`src/rtl/mem_pkg.sv`:
```
// Shared widths, read/write encodings and tag-table entry states for the
// L2 memory request port.
package mem_pkg;

    localparam int MEM_ADDR_W  = 26;
    localparam int MEM_DATA_W  = 128;
    localparam int MEM_L2TAG_W = 5;

    localparam logic [1:0] MEM_RW_READ  = 2'b00;
    localparam logic [1:0] MEM_RW_WRITE = 2'b01;

    typedef enum logic [1:0] {
        ENT_FREE    = 2'd0,
        ENT_PEND    = 2'd1,
        ENT_BACKOFF = 2'd2,
        ENT_WAIT    = 2'd3
    } ent_state_e;

endpackage

```
`src/rtl/mem_req_prio_enc.sv`:
```
// Lowest-index priority encoder: reports whether any request bit is set and
// the index of the lowest set bit.
module mem_req_prio_enc #(
    parameter int N     = 4,
    parameter int IDX_W = (N > 1) ? $clog2(N) : 1
) (
    input  logic [N-1:0]     req,
    output logic             found,
    output logic [IDX_W-1:0] idx
);

    always_comb begin
        found = |req;
        idx   = '0;
        // Scan downward so the lowest set bit is the last one written.
        for (int i = N - 1; i >= 0; i--) begin
            if (req[i]) idx = IDX_W'(i);
        end
    end

endmodule

```
`src/rtl/mem_requester.sv`:
```
// Initiator side of the L2 memory port: tag table of outstanding single-beat
// requests with NACK backoff/reissue and 1-cycle client completions.
module mem_requester #(
    parameter int MEM_ADDR_BITS  = mem_pkg::MEM_ADDR_W,
    parameter int MEM_DATA_BITS  = mem_pkg::MEM_DATA_W,
    parameter int MEM_L2TAG_BITS = mem_pkg::MEM_L2TAG_W,
    parameter int NTAGS          = 4,
    parameter int RETRY_DELAY    = 3,
    parameter int ID_W           = (NTAGS > 1) ? $clog2(NTAGS) : 1
) (
    input  logic                      clk,
    input  logic                      reset,
    input  logic                      cli_req_val,
    output logic                      cli_req_rdy,
    input  logic [1:0]                cli_req_rw,
    input  logic [MEM_ADDR_BITS-1:0]  cli_req_addr,
    input  logic [MEM_DATA_BITS-1:0]  cli_req_data,
    output logic [ID_W-1:0]           cli_req_id,
    output logic                      mem_req_val,
    input  logic                      mem_req_rdy,
    output logic [1:0]                mem_req_rw,
    output logic [MEM_ADDR_BITS-1:0]  mem_req_addr,
    output logic [MEM_DATA_BITS-1:0]  mem_req_data,
    output logic [MEM_L2TAG_BITS-1:0] mem_req_tag,
    input  logic                      mem_resp_val,
    input  logic                      mem_resp_nack,
    input  logic [MEM_L2TAG_BITS-1:0] mem_resp_tag,
    input  logic [MEM_DATA_BITS-1:0]  mem_resp_data,
    output logic                      cli_resp_val,
    output logic [ID_W-1:0]           cli_resp_id,
    output logic [MEM_DATA_BITS-1:0]  cli_resp_data,
    output logic                      err,
    output logic [2*NTAGS-1:0]        dbg_state
);
    import mem_pkg::*;

    // Handshakes: a transfer happens on the rising edge where val && rdy;
    // val never depends on rdy, and the responder side has no backpressure.

    localparam int CNT_W = (RETRY_DELAY > 1) ? $clog2(RETRY_DELAY + 1) : 1;

    ent_state_e               state_q [NTAGS];
    ent_state_e               state_d [NTAGS];
    logic [CNT_W-1:0]         cnt_q   [NTAGS];
    logic [CNT_W-1:0]         cnt_d   [NTAGS];
    logic [1:0]               rw_q    [NTAGS];
    logic [MEM_ADDR_BITS-1:0] addr_q  [NTAGS];
    logic [MEM_DATA_BITS-1:0] data_q  [NTAGS];

    logic [NTAGS-1:0] free_vec, pend_vec;
    logic             free_found, pend_found;
    logic [ID_W-1:0]  free_idx, pend_idx, resp_idx;
    logic             accept, issue, resp_in_range, resp_hit, resp_ack;

    always_comb begin
        free_vec  = '0;
        pend_vec  = '0;
        dbg_state = '0;
        for (int i = 0; i < NTAGS; i++) begin
            free_vec[i]        = (state_q[i] == ENT_FREE);
            pend_vec[i]        = (state_q[i] == ENT_PEND);
            dbg_state[2*i +: 2] = state_q[i];
        end
    end

    mem_req_prio_enc #(.N(NTAGS), .IDX_W(ID_W)) u_free_enc (
        .req   (free_vec),
        .found (free_found),
        .idx   (free_idx)
    );

    mem_req_prio_enc #(.N(NTAGS), .IDX_W(ID_W)) u_pend_enc (
        .req   (pend_vec),
        .found (pend_found),
        .idx   (pend_idx)
    );

    assign cli_req_rdy  = reset && free_found;
    assign cli_req_id   = free_idx;
    assign mem_req_val  = pend_found;
    assign mem_req_rw   = rw_q[pend_idx];
    assign mem_req_addr = addr_q[pend_idx];
    assign mem_req_data = data_q[pend_idx];
    assign mem_req_tag  = MEM_L2TAG_BITS'(pend_idx);

    assign accept        = cli_req_val && cli_req_rdy;
    assign issue         = mem_req_val && mem_req_rdy;
    assign resp_in_range = int'(mem_resp_tag) < NTAGS;
    assign resp_idx      = mem_resp_tag[ID_W-1:0];
    assign resp_hit      = mem_resp_val && resp_in_range && (state_q[resp_idx] == ENT_WAIT);
    assign resp_ack      = resp_hit && !mem_resp_nack;

    // Accept, issue and response always target distinct entries (FREE, PEND,
    // WAIT respectively), so their updates never collide.
    always_comb begin
        for (int i = 0; i < NTAGS; i++) begin
            state_d[i] = state_q[i];
            cnt_d[i]   = cnt_q[i];
            if (state_q[i] == ENT_BACKOFF) begin
                if (cnt_q[i] <= CNT_W'(1)) state_d[i] = ENT_PEND;
                else                       cnt_d[i]   = cnt_q[i] - CNT_W'(1);
            end
        end
        if (accept) state_d[free_idx] = ENT_PEND;
        if (issue)  state_d[pend_idx] = ENT_WAIT;
        if (resp_hit) begin
            if (!mem_resp_nack) begin
                state_d[resp_idx] = ENT_FREE;
            end else if (RETRY_DELAY == 0) begin
                state_d[resp_idx] = ENT_PEND;
            end else begin
                state_d[resp_idx] = ENT_BACKOFF;
                cnt_d[resp_idx]   = CNT_W'(RETRY_DELAY);
            end
        end
    end

    always_ff @(posedge clk or negedge reset) begin
        if (!reset) begin
            for (int i = 0; i < NTAGS; i++) begin
                state_q[i] <= ENT_FREE;
                cnt_q[i]   <= '0;
            end
            err           <= 1'b0;
            cli_resp_val  <= 1'b0;
            cli_resp_id   <= '0;
            cli_resp_data <= '0;
        end else begin
            for (int i = 0; i < NTAGS; i++) begin
                state_q[i] <= state_d[i];
                cnt_q[i]   <= cnt_d[i];
            end
            if (mem_resp_val && !resp_hit) err <= 1'b1;
            cli_resp_val <= resp_ack;
            if (resp_ack) begin
                cli_resp_id   <= resp_idx;
                cli_resp_data <= (rw_q[resp_idx] == MEM_RW_WRITE) ? '0 : mem_resp_data;
            end
        end
    end

    // Payload is only meaningful while the entry is not FREE, so it needs no reset.
    always_ff @(posedge clk) begin
        if (accept) begin
            rw_q[free_idx]   <= cli_req_rw;
            addr_q[free_idx] <= cli_req_addr;
            data_q[free_idx] <= cli_req_data;
        end
    end

endmodule
```
`config.mk`:
```
export PLATFORM = asap7
export DESIGN_NAME = mem_requester
export DESIGN_NICKNAME = d
export VERILOG_FILES = /design/src/rtl/mem_pkg.sv /design/src/rtl/mem_req_prio_enc.sv /design/src/rtl/mem_requester.sv
export SDC_FILE = /design/constraint.sdc
export NUM_CORES = 1
export LEC_CHECK = 0
export ABC_AREA = 0
export BUFFER_PORTS_ARGS = -buffer_cell BUFx2_ASAP7_75t_R
export CORE_AREA = 1.2 1.2 31.7 31.9
export CORNER = TC
export DETAILED_ROUTE_END_ITERATION = 12
export DIE_AREA = 0 0 32.9 33.1
export PLACE_DENSITY = 0.79
export SYNTH_ARGS = -nofsm -noshare
export SYNTH_HDL_FRONTEND = slang
export SYNTH_SLANG_ARGS = --single-unit
```
`constraint.sdc`:
```
# times in ps, capacitances in fF
create_clock -name clk -period 388 [get_ports clk]
set_clock_uncertainty 15 [all_clocks]
set_input_delay 77.6 -clock clk [delete_from_list [all_inputs] [get_ports clk]]
set_output_delay 77.6 -clock clk [all_outputs]
set_load 2 [all_outputs]
```
---- Word level (Yosys, flattened, before mapping) ----
Memory sizes are Yosys's and may differ from the RTL's.
Index checks and enable logic that the tools add are counted.
word-level totals
  output and inout bits ................... 305
  logic and storage cells ................. 113
  RAM bits ................................ 624
  memories kept ........................... 3
  input port bits ......................... 295
  register bits after elaboration ......... 148
memory list
  memory  depth  bits a word  rd ports  clocked after Yosys merged registers in  write ports  RTL line             source
  data_q  4      128          1         0                                        1            mem_requester.sv:48  logic [MEM_DATA_BITS-1:0] data_q [NTAGS];
  addr_q  4      26           1         0                                        1            mem_requester.sv:47  logic [MEM_ADDR_BITS-1:0] addr_q [NTAGS];
  rw_q    4      2            2         0                                        1            mem_requester.sv:46  logic [1:0] rw_q [NTAGS];
operators by class
  $add $sub $neg .......................... 4
  magnitude comparators ................... 11
  multiplexer cells ....................... 42
  reduce and logical (&&, ||, !) cells .... 18
  equal/unequal tests ..................... 10
  bitwise gates (word level) .............. 13
operator list
  operator                                                         count
  two-way mux 128 bit                                              1
  two-way mux 2 bit                                                29
  two-way mux 8 bit                                                6
  OR 8 bit                                                         2
  demux 2 bit (select 2 bit)                                       3
  == test 2 x 1 -> 1 bit (second input constant)                   5
  == test 2 bit (second input constant)                            5
  logical AND 1 bit                                                10
  >= comparator 3 bit (second input constant)                      3
  less-than comparator 3 x 1 -> 1 bit (second input constant)      3
  inverter 2 -> 3 bit                                              3
  AND 4 bit                                                        2
  AND 8 bit                                                        1
  less-or-equal comparator 2 x 1 -> 1 bit (second input constant)  4
  zero test 2 bit                                                  4
  inverter 4 bit                                                   2
  inverter 8 bit                                                   1
  OR 4 bit                                                         2
  OR reduction 4 bit                                               2
  subtractor 2 x 1 -> 2 bit (second input constant)                4
  less-than comparator 5 x 3 -> 1 bit (second input constant)      1
  binary-select mux 2 bit (select 2 bit)                           1
  zero test 1 bit                                                  2
  two-way mux 1 bit                                                2

---- Logic depth before layout (Yosys ltp) ----
Gate-level depths: netlist of the first run.
  word-level depth ........................ 18
  mapped depth ............................ 10
  mapped depth without buffers ............ 7

---- Hierarchy ----
From an unflattened synthesis of the first run, not the netlist that was laid out.
second synthesis, totals
  cells, all modules ...................... 3788
  area total of the unflattened synthesis .. 497.542 µm²
modules (own cells, without submodules)
  module            sequential area each (µm²)  cells an instance  area an instance (µm²)  times used
  mem_requester     238.062                     3776               496.434                 1
  mem_req_prio_enc  0.000                       6                  0.554                   2

---- Worst setup path after synthesis of the first run ----
Ideal clock, no wire load.
  kind .................................... reg-to-output
  from .................................... reg state_q, in the netlist dbg_state[6]
  to ...................................... out mem_req_addr[0]
  setup slack ............................. 9.0 ps
  data required time ...................... 295.4 ps
  buffers on the path ..................... 3
  arrival time ............................ 286.4 ps
  stages on the path, launching flop included .. 9
  path through ............................ DFFASRHQNx1 > INVx2 > OA211x2 > OA21x2 > BUFx2 > BUFx6f > BUFx2 > AOI211x1 > AO21x1
between the ends
  word-level cells in the longest chain between the ends .. 6
ends and longest elaborated chain
  element                            RTL line                source
  from (decl)                        mem_requester.sv:42     ent_state_e state_q [NTAGS];
  from (signal, indexed assignment)  mem_requester.sv:130    state_q[i] <= state_d[i];
  == test 2 x 1 -> 1 bit             mem_requester.sv:61     pend_vec[i] = (state_q[i] == ENT_PEND);
  two-way mux 2 bit (4 in a row)     mem_req_prio_enc.sv:17  if (req[i]) idx = IDX_W'(i);
  memory (4 x 26 bit)                -
  to (decl)                          mem_requester.sv:22     output logic [MEM_ADDR_BITS-1:0] mem_req_addr,
Every way passes these cells.

---- Worst setup path after layout of the first run ----
  from .................................... reg state_q, in the netlist dbg_state[6]
  to ...................................... out mem_req_data[123]
between the ends
  word-level cells in the longest chain between the ends .. 6
ends and longest elaborated chain
  element                         RTL line                source
  == test 2 x 1 -> 1 bit          mem_requester.sv:61
  two-way mux 2 bit (4 in a row)  mem_req_prio_enc.sv:17
  memory (4 x 128 bit)            -
  to (decl)                       mem_requester.sv:23     output logic [MEM_DATA_BITS-1:0] mem_req_data,
Every way passes these cells.

==> out/results.ini, run 1 <==
[global_routing]
grt-ovfl-total=0
grt_start_max_net_pins=74
grt_pass1_wl_um=18730
track_usage_pct=13.04
grt_pass1_vias=34451

[clock_tree]
clockRootBuffer=BUFx8
cts_buffer_depth=3
h-tree-depth=2
cts.clk_slew.worst_paths_ps=17
clock_latency_ps=101
cts_buffers=42
cts_tree=done
cts_sinks=772

[sta]
hold_viol_final=0
max_freq_ghz=2.021
setup_ws_ps=-106.9
slew_headroom_pct=28.38
slew_violations=0
rsz0062_at_grt=yes
setup_viol=226
tightest_slew_ps=229.2
fin_crit_ps=494.9
period_share_pct=127.6

[yosys]
synth-main-ff-cell=DFFHQNx1
seq_area_frac_synth_pct=47.13
synth-adder-area-share_pct=0
synth.most_common_cell=AO21x1
synth-async-reset-ratio_pct=19.17
yosysWarnings=1
synthSimpleGateAreaFrac_pct=16.99
synth_common_cells=AO21x1, NOR2x1, DFFHQNx1
post-synth-top-area-cell=DFFHQNx1
synth_xor_area_share_pct=0.1270
syn_area_per_cell_um2=0.1385
synth_area_um2=505.1
synth_compound_area_share_pct=28.66
synth_comb_area_leader=compound AO/OA/AOI/OAI gates
synth_area_leaders=DFFHQNx1, AO21x1, DFFASRHQNx1
synth_cell_types=38
syn-instance-count=3648
synth_seq_cells=772
synth_top_area_share_pct=36.02

[power_and_ir_drop]
power_density_nw_per_um2=21330
peakVddDrop_mv=6.881
p_leak_nw=508.5

[place]
preCtsSetupSlack_ps=6.069
dp.cells=4508
place.gp.congestion=0.5979
dpl_cell_area_um2=557.2
dp_hpwl_um=8468
io_buffers=596

[flow_run]
maxCapViolCount=0

[final_layout]
stdcell_area_um2=616.8
final_util_pct=66.37
drive_above_1_share_pct=29.99
n_antenna_cell=0
synthToLayoutAreaGrowth_pct=22.10
stdcell_count=5018
nets=4997

[worst_setup_path]
crit_path_end_kind=output pin
critical_path.cell_chain=INVx2, OA211x2, OA21x2, BUFx10, BUFx12f, AOI211x1, AO21x1, BUFx2
path_class=reg2out
crit_required_ps=295
cp_top_family=compound AO/OA/AOI/OAI gates
max_stage_delay_ps=64
arrival_ps=402
slowest_stage=DFFASRHQNx1
cp_num_cells=8
cp_max_fo=15
crit_path_start_kind=flip-flop
reg2reg_depth=11
crit_buf_inv=4

[die]
die_w_um=32.90
io_pins=600
fp.dieH_um=33.10
fp.dieArea_um2=1089
coreArea_um2=929.2
std_cell_rows=113
start_util_pct=54.36

[detailed_routing]
drtPass1Iterations=7
viasPerCell=7.726
drcViolationCount=0
via_count=38771
ant_nets=0
drt_wl_total_um=12620
dr.first_iter.drc_count=923
wl_per_cell_um=2.515

[hold_path]
hold_path_depth=3
hp-class=in2reg

[run_status]
violations=negative setup slack
outcome=complete, but fails checks

-- report_power, final --
part / switching, mW / internal [mW]
logic: 3.05 / 3.49
registers: 0.751 / 4.12
clock network: 0.813 / 0.928
-- cell type report --
type                    instances  area (um^2)
clock buffers                  72        17.32
clock inverters                 5       0.4811
fillers                      4253        312.4
inverters                     156        6.926
multi-input cells            2375        231.3
flip-flops and latches        772        238.1
well taps                     283        8.252
tie cells                     151        6.605
repair buffers               1204        107.8
-- metrics by stage --
| stage | hold slack (ps) | power, mW | setup TNS (ps) |
|---|---|---|---|
| 6_report | 6.302 | 13.16 | -15680 |
| 5_1_grt | 0.2072 | 13.56 | -18449 |
| 4_1_cts | 0.03328 | 12.74 | -15649 |
| 3_5_place_dp | 43.01 | 10.80 | 0 |
| 3_3_place_gp | 44.00 | 10.75 | 0 |
| 2_1_floorplan | 38.58 | 9.361 | 0 |
-- cells by family after synthesis --
kind of cell / count (synthesis)
other: 2
buffers and inverters: 499
flip-flops: 772
AO/OA/AOI/OAI: 1417
AND/OR/NAND/NOR: 954
XOR/XNOR: 4
-- cell usage in the layout, fill, tap and decap left out, types with 4 or more instances in the layout --
cell type	Yosys	layout
AO21x1	974	974
BUFx2	243	901
NOR2x1	625	625
DFFHQNx1	624	624
AND3x1	166	166
OAI21x1	161	161
AOI211x1	156	156
BUFx3	79	156
INVx1	150	150
DFFASRHQNx1	148	148
TIEHIx1	1	148
AND4x1	133	133
AO21x2	100	100
BUFx6f	6	87
BUFx16f	0	45
BUFx12f	11	40
BUFx10	0	19
BUFx4f	3	12
OA21x2	9	9
NAND2x1	9	8
BUFx8	0	8
OR3x1	6	6
INVx2	6	5
AND2x2	4	4
OR2x2	4	4
XNOR2x2	4	4
OAI22x1	4	4
INVx3	0	4
-- metal layers --
metal	vias up	GRT usage (%)	routed length [um]
M1	14472	-	-
M2	20685	31.36	4291
M3	3064	25.52	6034
M4	546	3.634	1747
M5	4	3.476	544
M6	0	0	0
M7	-	0	0
-- worst min-delay path, cell delays in order --
cell and delay (ps):
BUFx2 15, BUFx2 20, AO21x1 21
-- sequential cells by signal (all words and copies together) (netlist names) --
register       cells
cnt_q              8
err                1
cli_resp_val       1
data_q           512
rw_q               8
addr_q           104
dbg_state          8
cli_resp_data    128
cli_resp_id        2
-- path summary, 6_finish.rpt --
kind / end / startpoint / slack [ps]
min in group asynchronous: cnt_q[7]$_DFF_PN0_ / reset / 25
hold / removal: data_q[3][37]$_DFFE_PP_ / cli_req_data[37] / 6
hold reg to reg: err$_DFFE_PN0P_ / err$_DFFE_PN0P_ / 43
setup reg to reg: cli_resp_data[125]$_DFFE_PN0P_ / dbg_state[6]$_DFF_PN0_ / -16
max in group asynchronous: cli_resp_data[64]$_DFFE_PN0P_ / reset / 123
setup / recovery: mem_req_data[123] / dbg_state[6]$_DFF_PN0_ / -107
-- what timing repair did --
item	in CTS	in global routing
setup buffers	6	19
endpoints found under the hold margin	771	15
gates cloned	6	25
gates resized for setup	75	126
pin swaps	22	30
hold buffers	370	8
setup endpoints to repair	161	251
(Power assumes the default switching activity.)
==> run 2, diff against run 1 <==
--- a/config.mk
+++ b/config.mk
@@ -7,11 +7,13 @@
 export LEC_CHECK = 0
 export ABC_AREA = 0
 export BUFFER_PORTS_ARGS = -buffer_cell BUFx2_ASAP7_75t_R
-export CORE_AREA = 1.2 1.2 31.7 31.9
+export CORE_AREA = 1.2 1.2 31.4 31.6
 export CORNER = TC
 export DETAILED_ROUTE_END_ITERATION = 12
-export DIE_AREA = 0 0 32.9 33.1
-export PLACE_DENSITY = 0.79
+export DIE_AREA = 0 0 32.6 32.8
+export PLACE_DENSITY = 0.83
 export SYNTH_ARGS = -nofsm -noshare
 export SYNTH_HDL_FRONTEND = slang
+export SYNTH_HIERARCHICAL = 1
+export SYNTH_MINIMUM_KEEP_SIZE = 0
 export SYNTH_SLANG_ARGS = --single-unit
==> run 2 against run 1 <==
The run still ends with negative setup slack unresolved; sequential power down 40%; worst setup slack worse by 23 ps; utilization grew 1.1 points; die area is 1.8% lower; synthesized area is 1.5% lower; first-iteration DRC count increased by 16%; non-clock buffer count increased by 1; clock power barely moved; synthesized cell count rose by 3.8%; power down 20%; routed wire length increased by 2.1%.
==> out/results.ini, run 2 <==
[run_status]
outcome=complete, but fails checks
violations=negative setup slack

[sta]
slew_violations=0
rsz0062_at_grt=yes
hold_viol_final=0
max_freq_ghz=1.930
period_share_pct=133.5
setup_viol=329
setup_ws_ps=-130.0
fin_crit_ps=518.0
tightest_slew_ps=233.9
slew_headroom_pct=26.90

[worst_setup_path]
crit_buf_inv=6
max_stage_delay_ps=65
path_class=reg2out
cp_top_family=buffers and inverters
crit_path_end_kind=output pin
arrival_ps=425
r2r_slack_ps=-22
slowest_stage=DFFASRHQNx1
crit_required_ps=295
crit_path_start_kind=flip-flop
cpMostUsedCell=BUFx12f
cp_max_fo=29
critical_path.cell_chain=INVx2, AND2x4, NOR2x1, OA21x2, BUFx6f, BUFx12f, INVx11, BUFx12f, OAI21x1, AO21x1, BUFx2

[final_layout]
reg.largest.list=data_q: 512 flops, cli_resp_data: 128 flops, addr_q: 104 flops
top_register=data_q
stdcell_count=5195
drive_above_1_share_pct=35.59
n_antenna_cell=0
nets=5177
synthToLayoutAreaGrowth_pct=23.52
mostFrequentLayoutCell=BUFx2
final_cell_mix=BUFx2, AO21x1, NOR2x1
largest_reg_flops=512

[yosys]
synth_seq_cells=772
post-synth-top-area-cell=DFFHQNx1
synth_area_leaders=DFFHQNx1, AO21x1, DFFASRHQNx1
synth_area_um2=497.5
yosysWarnings=34
synth_top_area_share_pct=36.57
seq_area_frac_synth_pct=47.85
syn-instance-count=3788
synth-main-ff-cell=DFFHQNx1
synth.most_common_cell=AO21x1
synth-async-reset-ratio_pct=19.17
syn_area_per_cell_um2=0.1313
synth_cell_types=29
synth_common_cells=AO21x1, NOR2x1, DFFHQNx1

[power_and_ir_drop]
power_mw=10.49
clkPwrFrac_pct=16.9
peakVddDrop_mv=6.527
power.internal_mw=6.698
netSwitchingFraction_pct=36.13
p_leak_nw=556.4
power_density_nw_per_um2=17060
pwr-share-seq_pct=27.7
switchingPower_mw=3.789
share_comb_of_total_power_pct=55.5

[clock_tree]
cts_buffer_depth=3
cts_buffers=42
cts_tree=done
clockRootBuffer=BUFx8
h-tree-depth=2
cts_sinks=772
cts.clk_slew.worst_paths_ps=18
clock_latency_ps=99

[detailed_routing]
dr.first_iter.drc_count=1074
via_count=38836
viasPerCell=7.476
drtPass1Iterations=4
ant_nets=0
drcViolationCount=0
wl_per_cell_um=2.480
drt_wl_total_um=12890

[place]
dp.cells=4654
io_buffers=596
dp_hpwl_um=8261
place.gp.congestion=0.5904

[global_routing]
grt_pass1_wl_um=19030
track_usage_pct=13.62
grt_pass1_vias=34939
grt_start_max_net_pins=131
grt-ovfl-total=0

[die]
io_pins=600
coreArea_um2=911.2
fp.dieArea_um2=1069
fp.dieH_um=32.80
start_util_pct=54.60
std_cell_rows=112
die_w_um=32.60

[flow_run]
maxCapViolCount=0

[hold_path]
hp-class=in2reg

## run 2: through the flow
stage,hold WS [ps],util [%],area [um^2],setup WS [ps],TNS [ps]
6_report,6.568,67.44,614.5,-130.0,-19259
3_3_place_gp,52.82,60.56,551.8,-22.67,-1493
5_1_grt,-0.6455,67.44,614.5,-145.5,-23883
2_1_floorplan,41.44,-,506.7,1.238,0
3_5_place_dp,54.60,60.56,551.8,-21.89,-1513
4_1_cts,0.04886,66.74,608.1,-120.0,-18078
## run 2: tightest hold or removal path: stages
cell    delay [ps]
BUFx2           16
BUFx2           21
AO21x1          21
## run 2: repair_timing
action | CTS | global route
cloned | 19 | 15
pin swaps | 6 | 21
hold buffers | 409 | 8
setup endpoints to repair | 162 | 489
gates resized for setup | 128 | 106
setup buffers | 7 | 8
hold endpoints to repair | 801 | 9
## run 2: kinds of logic (layout without fill, tap and decap cells)
group,Yosys count,count (layout),share of synthesized area [%]
buf+inv,626,1603,7.481
simple gates,1130,1130,20.29
flops,772,772,47.85
other cells,2,151,0.01758
compound gates,1258,1258,24.37
## run 2: power by group through the flow
stage               combinational (mW)  sequential [mW]  clock (mW)
finish                            5.82             2.90        1.77
global route                      6.04             2.91        1.84
CTS                               5.51             2.90        1.77
detailed placement                4.95             2.97           0
global placement                  4.94             2.97           0
floorplan                         3.69             2.96           0
## run 2: per-layer routing
metal  track usage (%)  wire length, um  vias to the layer above
M1                   -                -                    14543
M2               30.25             4193                    20553
M3               28.26             6342                     3245
M4               4.854             1860                      479
M5               3.079              488                       16
M6                   0                1                        0
M7                   0                0                        -
## run 2: path summary, 6_finish.rpt
path	startpoint	to	cells after the start
worst max-delay path	dbg_state[0]$_DFF_PN0_	mem_req_data[46]	11
worst min-delay path	cli_req_data[67]	data_q[0][67]$_DFFE_PP_	3
worst max register to register	dbg_state[0]$_DFF_PN0_	cli_resp_data[99]$_DFFE_PN0P_	7
worst min register to register	cli_resp_data[14]$_DFFE_PN0P_	cli_resp_data[14]$_DFFE_PN0P_	2
max in group asynchronous	reset	cli_resp_data[95]$_DFFE_PN0P_	4
min in group asynchronous	reset	cli_resp_data[12]$_DFFE_PN0P_	3
## run 2: cell type report
class                   count  area, um^2
well taps                 281       8.194
inverters                 321       14.33
clock inverters            13       1.137
flip-flops and latches    772       238.1
tie cells                 151       6.605
repair inverters            1     0.05832
fillers                  3892       296.6
repair buffers           1205       105.8
multi-input cells        2388       223.4
clock buffers              63       17.03
==> run 3, diff against run 2 <==
--- a/config.mk
+++ b/config.mk
@@ -7,13 +7,12 @@
 export LEC_CHECK = 0
 export ABC_AREA = 0
 export BUFFER_PORTS_ARGS = -buffer_cell BUFx2_ASAP7_75t_R
-export CORE_AREA = 1.2 1.2 31.4 31.6
+export CORE_AREA = 1.2 1.2 31.7 31.9
 export CORNER = TC
 export DETAILED_ROUTE_END_ITERATION = 12
-export DIE_AREA = 0 0 32.6 32.8
-export PLACE_DENSITY = 0.83
+export DIE_AREA = 0 0 32.9 33.1
+export GPL_TIMING_DRIVEN = 0
+export PLACE_DENSITY = 0.82
 export SYNTH_ARGS = -nofsm -noshare
 export SYNTH_HDL_FRONTEND = slang
-export SYNTH_HIERARCHICAL = 1
-export SYNTH_MINIMUM_KEEP_SIZE = 0
 export SYNTH_SLANG_ARGS = --single-unit
==> run 3 against run 2 <==
The run still ends with negative setup slack unresolved; register-to-register slack barely moved; non-clock buffer count increased by 162; final cell count down 0.33%; combinational power is 17% higher; first-iteration DRC count is 31% lower; utilization up 0.084 points; clock power fell by 6%; global-route usage rose by 1.8 points; critical path depth fell by 2; worst setup slack gained 9.7 ps; critical path type unchanged.
==> out/results.ini, run 3 (synthesis gave the netlist of run 1 again) <==
[global_routing]
grt_pass1_wl_um=21110
track_usage_pct=15.37
grt-ovfl-total=0
grt_start_max_net_pins=61
grt_pass1_vias=36608

[clock_tree]
cts_sinks=772
h-tree-depth=2
cts_buffers=42
cts.clk_slew.worst_paths_ps=19
clockRootBuffer=BUFx8
clock_latency_ps=102
cts_tree=done
cts_buffer_depth=3

[worst_setup_path]
slowest_stage=DFFASRHQNx1
r2r_slack_ps=-22
reg2reg_to=cli_resp_data[47]$_DFFE_PN0P_
arrival_ps=416
path_class=reg2out
crit_buf_inv=6
cpMostUsedCell=BUFx3
reg2reg_depth=13
max_stage_delay_ps=56
critical_path.cell_chain=BUFx3, BUFx6f, OA211x2, OA21x2, BUFx3, BUFx12f, BUFx3, AO21x1, BUFx2
cp_max_fo=10
crit_path_start_kind=flip-flop
crit_required_ps=295
cp_top_family=buffers and inverters
crit_path_end_kind=output pin
crit-reg2reg-launch=dbg_state[4]$_DFF_PN0_

[final_layout]
final_cell_mix=BUFx2, AO21x1, NOR2x1
drive_above_1_share_pct=32.30
largest_reg_flops=512
nFillCells=4377
synthToLayoutAreaGrowth_pct=24.22
reg.largest.list=data_q: 512 flops, cli_resp_data: 128 flops, addr_q: 104 flops
mostFrequentLayoutCell=BUFx2
top_register=data_q
nets=5161
n_antenna_cell=0
stdcell_count=5178

[place]
io_buffers=595
dp_hpwl_um=10100
place.gp.congestion=0.6290
dp.cells=4677

[power_and_ir_drop]
clkPwrFrac_pct=12.5
switchingPower_mw=4.776
share_comb_of_total_power_pct=51.0
power_density_nw_per_um2=21270
peakVddDrop_mv=7.056
pwr-share-seq_pct=36.5
p_leak_nw=523.8
netSwitchingFraction_pct=35.79
power.internal_mw=8.568

[sta]
hold_viol_final=0
setup-tns-final_ps=-19425
fin_hold_ws_ps=3.147
period_share_pct=131.0
max_freq_ghz=1.967
fin_crit_ps=508.4
slew_violations=0
setup_viol=335
slew_headroom_pct=37.77
rsz0062_at_grt=yes
tightest_slew_ps=199.2
setup_ws_ps=-120.4

[hold_path]
hold_start=cli_req_addr[14]
hp-class=in2reg
hold_path_depth=3
hold_end=addr_q[3][14]$_DFFE_PP_

[die]
coreArea_um2=929.2
std_cell_rows=113
fp.dieH_um=33.10
fp.dieArea_um2=1089
io_pins=600
start_util_pct=54.36
die_w_um=32.90

[detailed_routing]
drcViolationCount=0
ant_nets=0
viasPerCell=7.864
dr.first_iter.drc_count=738
via_count=40719
drtPass1Iterations=4
drt_wl_total_um=14490
wl_per_cell_um=2.798

[run_status]
outcome=complete, but fails checks
violations=negative setup slack

[flow_run]
maxCapViolCount=0

[run 3: changes by cell type in the layout (fill, tap and decap cells not counted), sizes merged, moves of 11 or more]
| cell | before | now |
|---|---|---|
| AO21 | 916 | 1074 |
| AND3 | 1 | 166 |
| OA211 | 159 | 3 |
| NAND2 | 167 | 11 |
| OR2 | 162 | 4 |
| BUF | 1268 | 1430 |
| OR3 | 17 | 6 |
| AOI211 | 0 | 156 |
| INV | 335 | 166 |
[run 3: power by group through the flow]
stage                     sequential (mW)  clock (mW)  combinational (mW)
after detailed placement             4.94           0                5.93
after global routing                 4.92        1.72                7.08
after CTS                            4.86        1.66                6.71
final                                4.87        1.67                6.81
after floorplan                      4.86           0                4.50
after global placement               4.92           0                5.89
[run 3: metrics by stage]
step | cell area (um^2) | worst slack [ps] | utilization (%) | total power, mW
CTS | 625.0 | -125.6 | 67.26 | 13.24
floorplan | 511.6 | 9.012 | - | 9.361
global placement | 563.3 | -298.1 | 60.62 | 10.81
finish | 627.5 | -120.4 | 67.53 | 13.34
global route | 627.5 | -134.3 | 67.53 | 13.72
detailed placement | 564.2 | -91.16 | 60.72 | 10.87
[run 3: per-layer routing]
metal | wire [um] | part of all wire [%] | global-route usage [%]
M2 | 4731 | 33 | 35.20
M3 | 6954 | 48 | 30.90
M4 | 2139 | 15 | 4.873
M5 | 657 | 4.5 | 4.261
M6 | 3 | 0.021 | 0
M7 | 0 | 0 | 0
[run 3: how the worst max path moves through the flow]
stage                                       from                endpoint  slack [ps]  cells past startpoint
after global routing      dbg_state[4]$_DFF_PN0_        mem_req_data[76]        -134                      9
after CTS                 dbg_state[4]$_DFF_PN0_        mem_req_data[52]        -126                     10
after global placement                     reset  dbg_state[6]$_DFF_PN0_        -298                      7
after floorplan           dbg_state[6]$_DFF_PN0_         mem_req_addr[0]           9                      8
final                     dbg_state[4]$_DFF_PN0_         mem_req_data[8]        -120                      9
after detailed placement  dbg_state[0]$_DFF_PN0_        mem_req_addr[23]         -91                      8
[run 3: cell type report]
cell class / instances / area [um^2] / area share, %
well taps: 283 / 8.252 / 1.315
inverters: 156 / 6.998 / 1.115
repair buffers: 1025 / 81.55 / 13.00
multi-input cells: 2376 / 231.4 / 36.87
tie cells: 151 / 6.605 / 1.053
flip-flops and latches: 772 / 238.1 / 37.94
clock inverters: 10 / 0.9623 / 0.1534
plain buffers: 342 / 38.23 / 6.092
clock buffers: 63 / 15.47 / 2.465
[run 3: worst reg2reg max path: stages, from the launching register on]
cell and delay (ps):
DFFASRHQNx1 56, BUFx3 26, BUFx6f 19, BUFx3 17, BUFx6f 18, OR2x2 25
OAI21x1 15, OA211x2 39, NAND2x2 18, INVx3 18, BUFx12f 25, BUFx12f 37
AND4x1 38, AO21x2 22
[run 3: timing repair]
item                                    CTS  global route
hold buffers                            373             5
endpoints found under the hold margin   805             8
setup buffers                            25             2
cloned                                   23             2
endpoints found under the setup margin  160           440
pin swaps                                21            25
resized for setup                       383            46
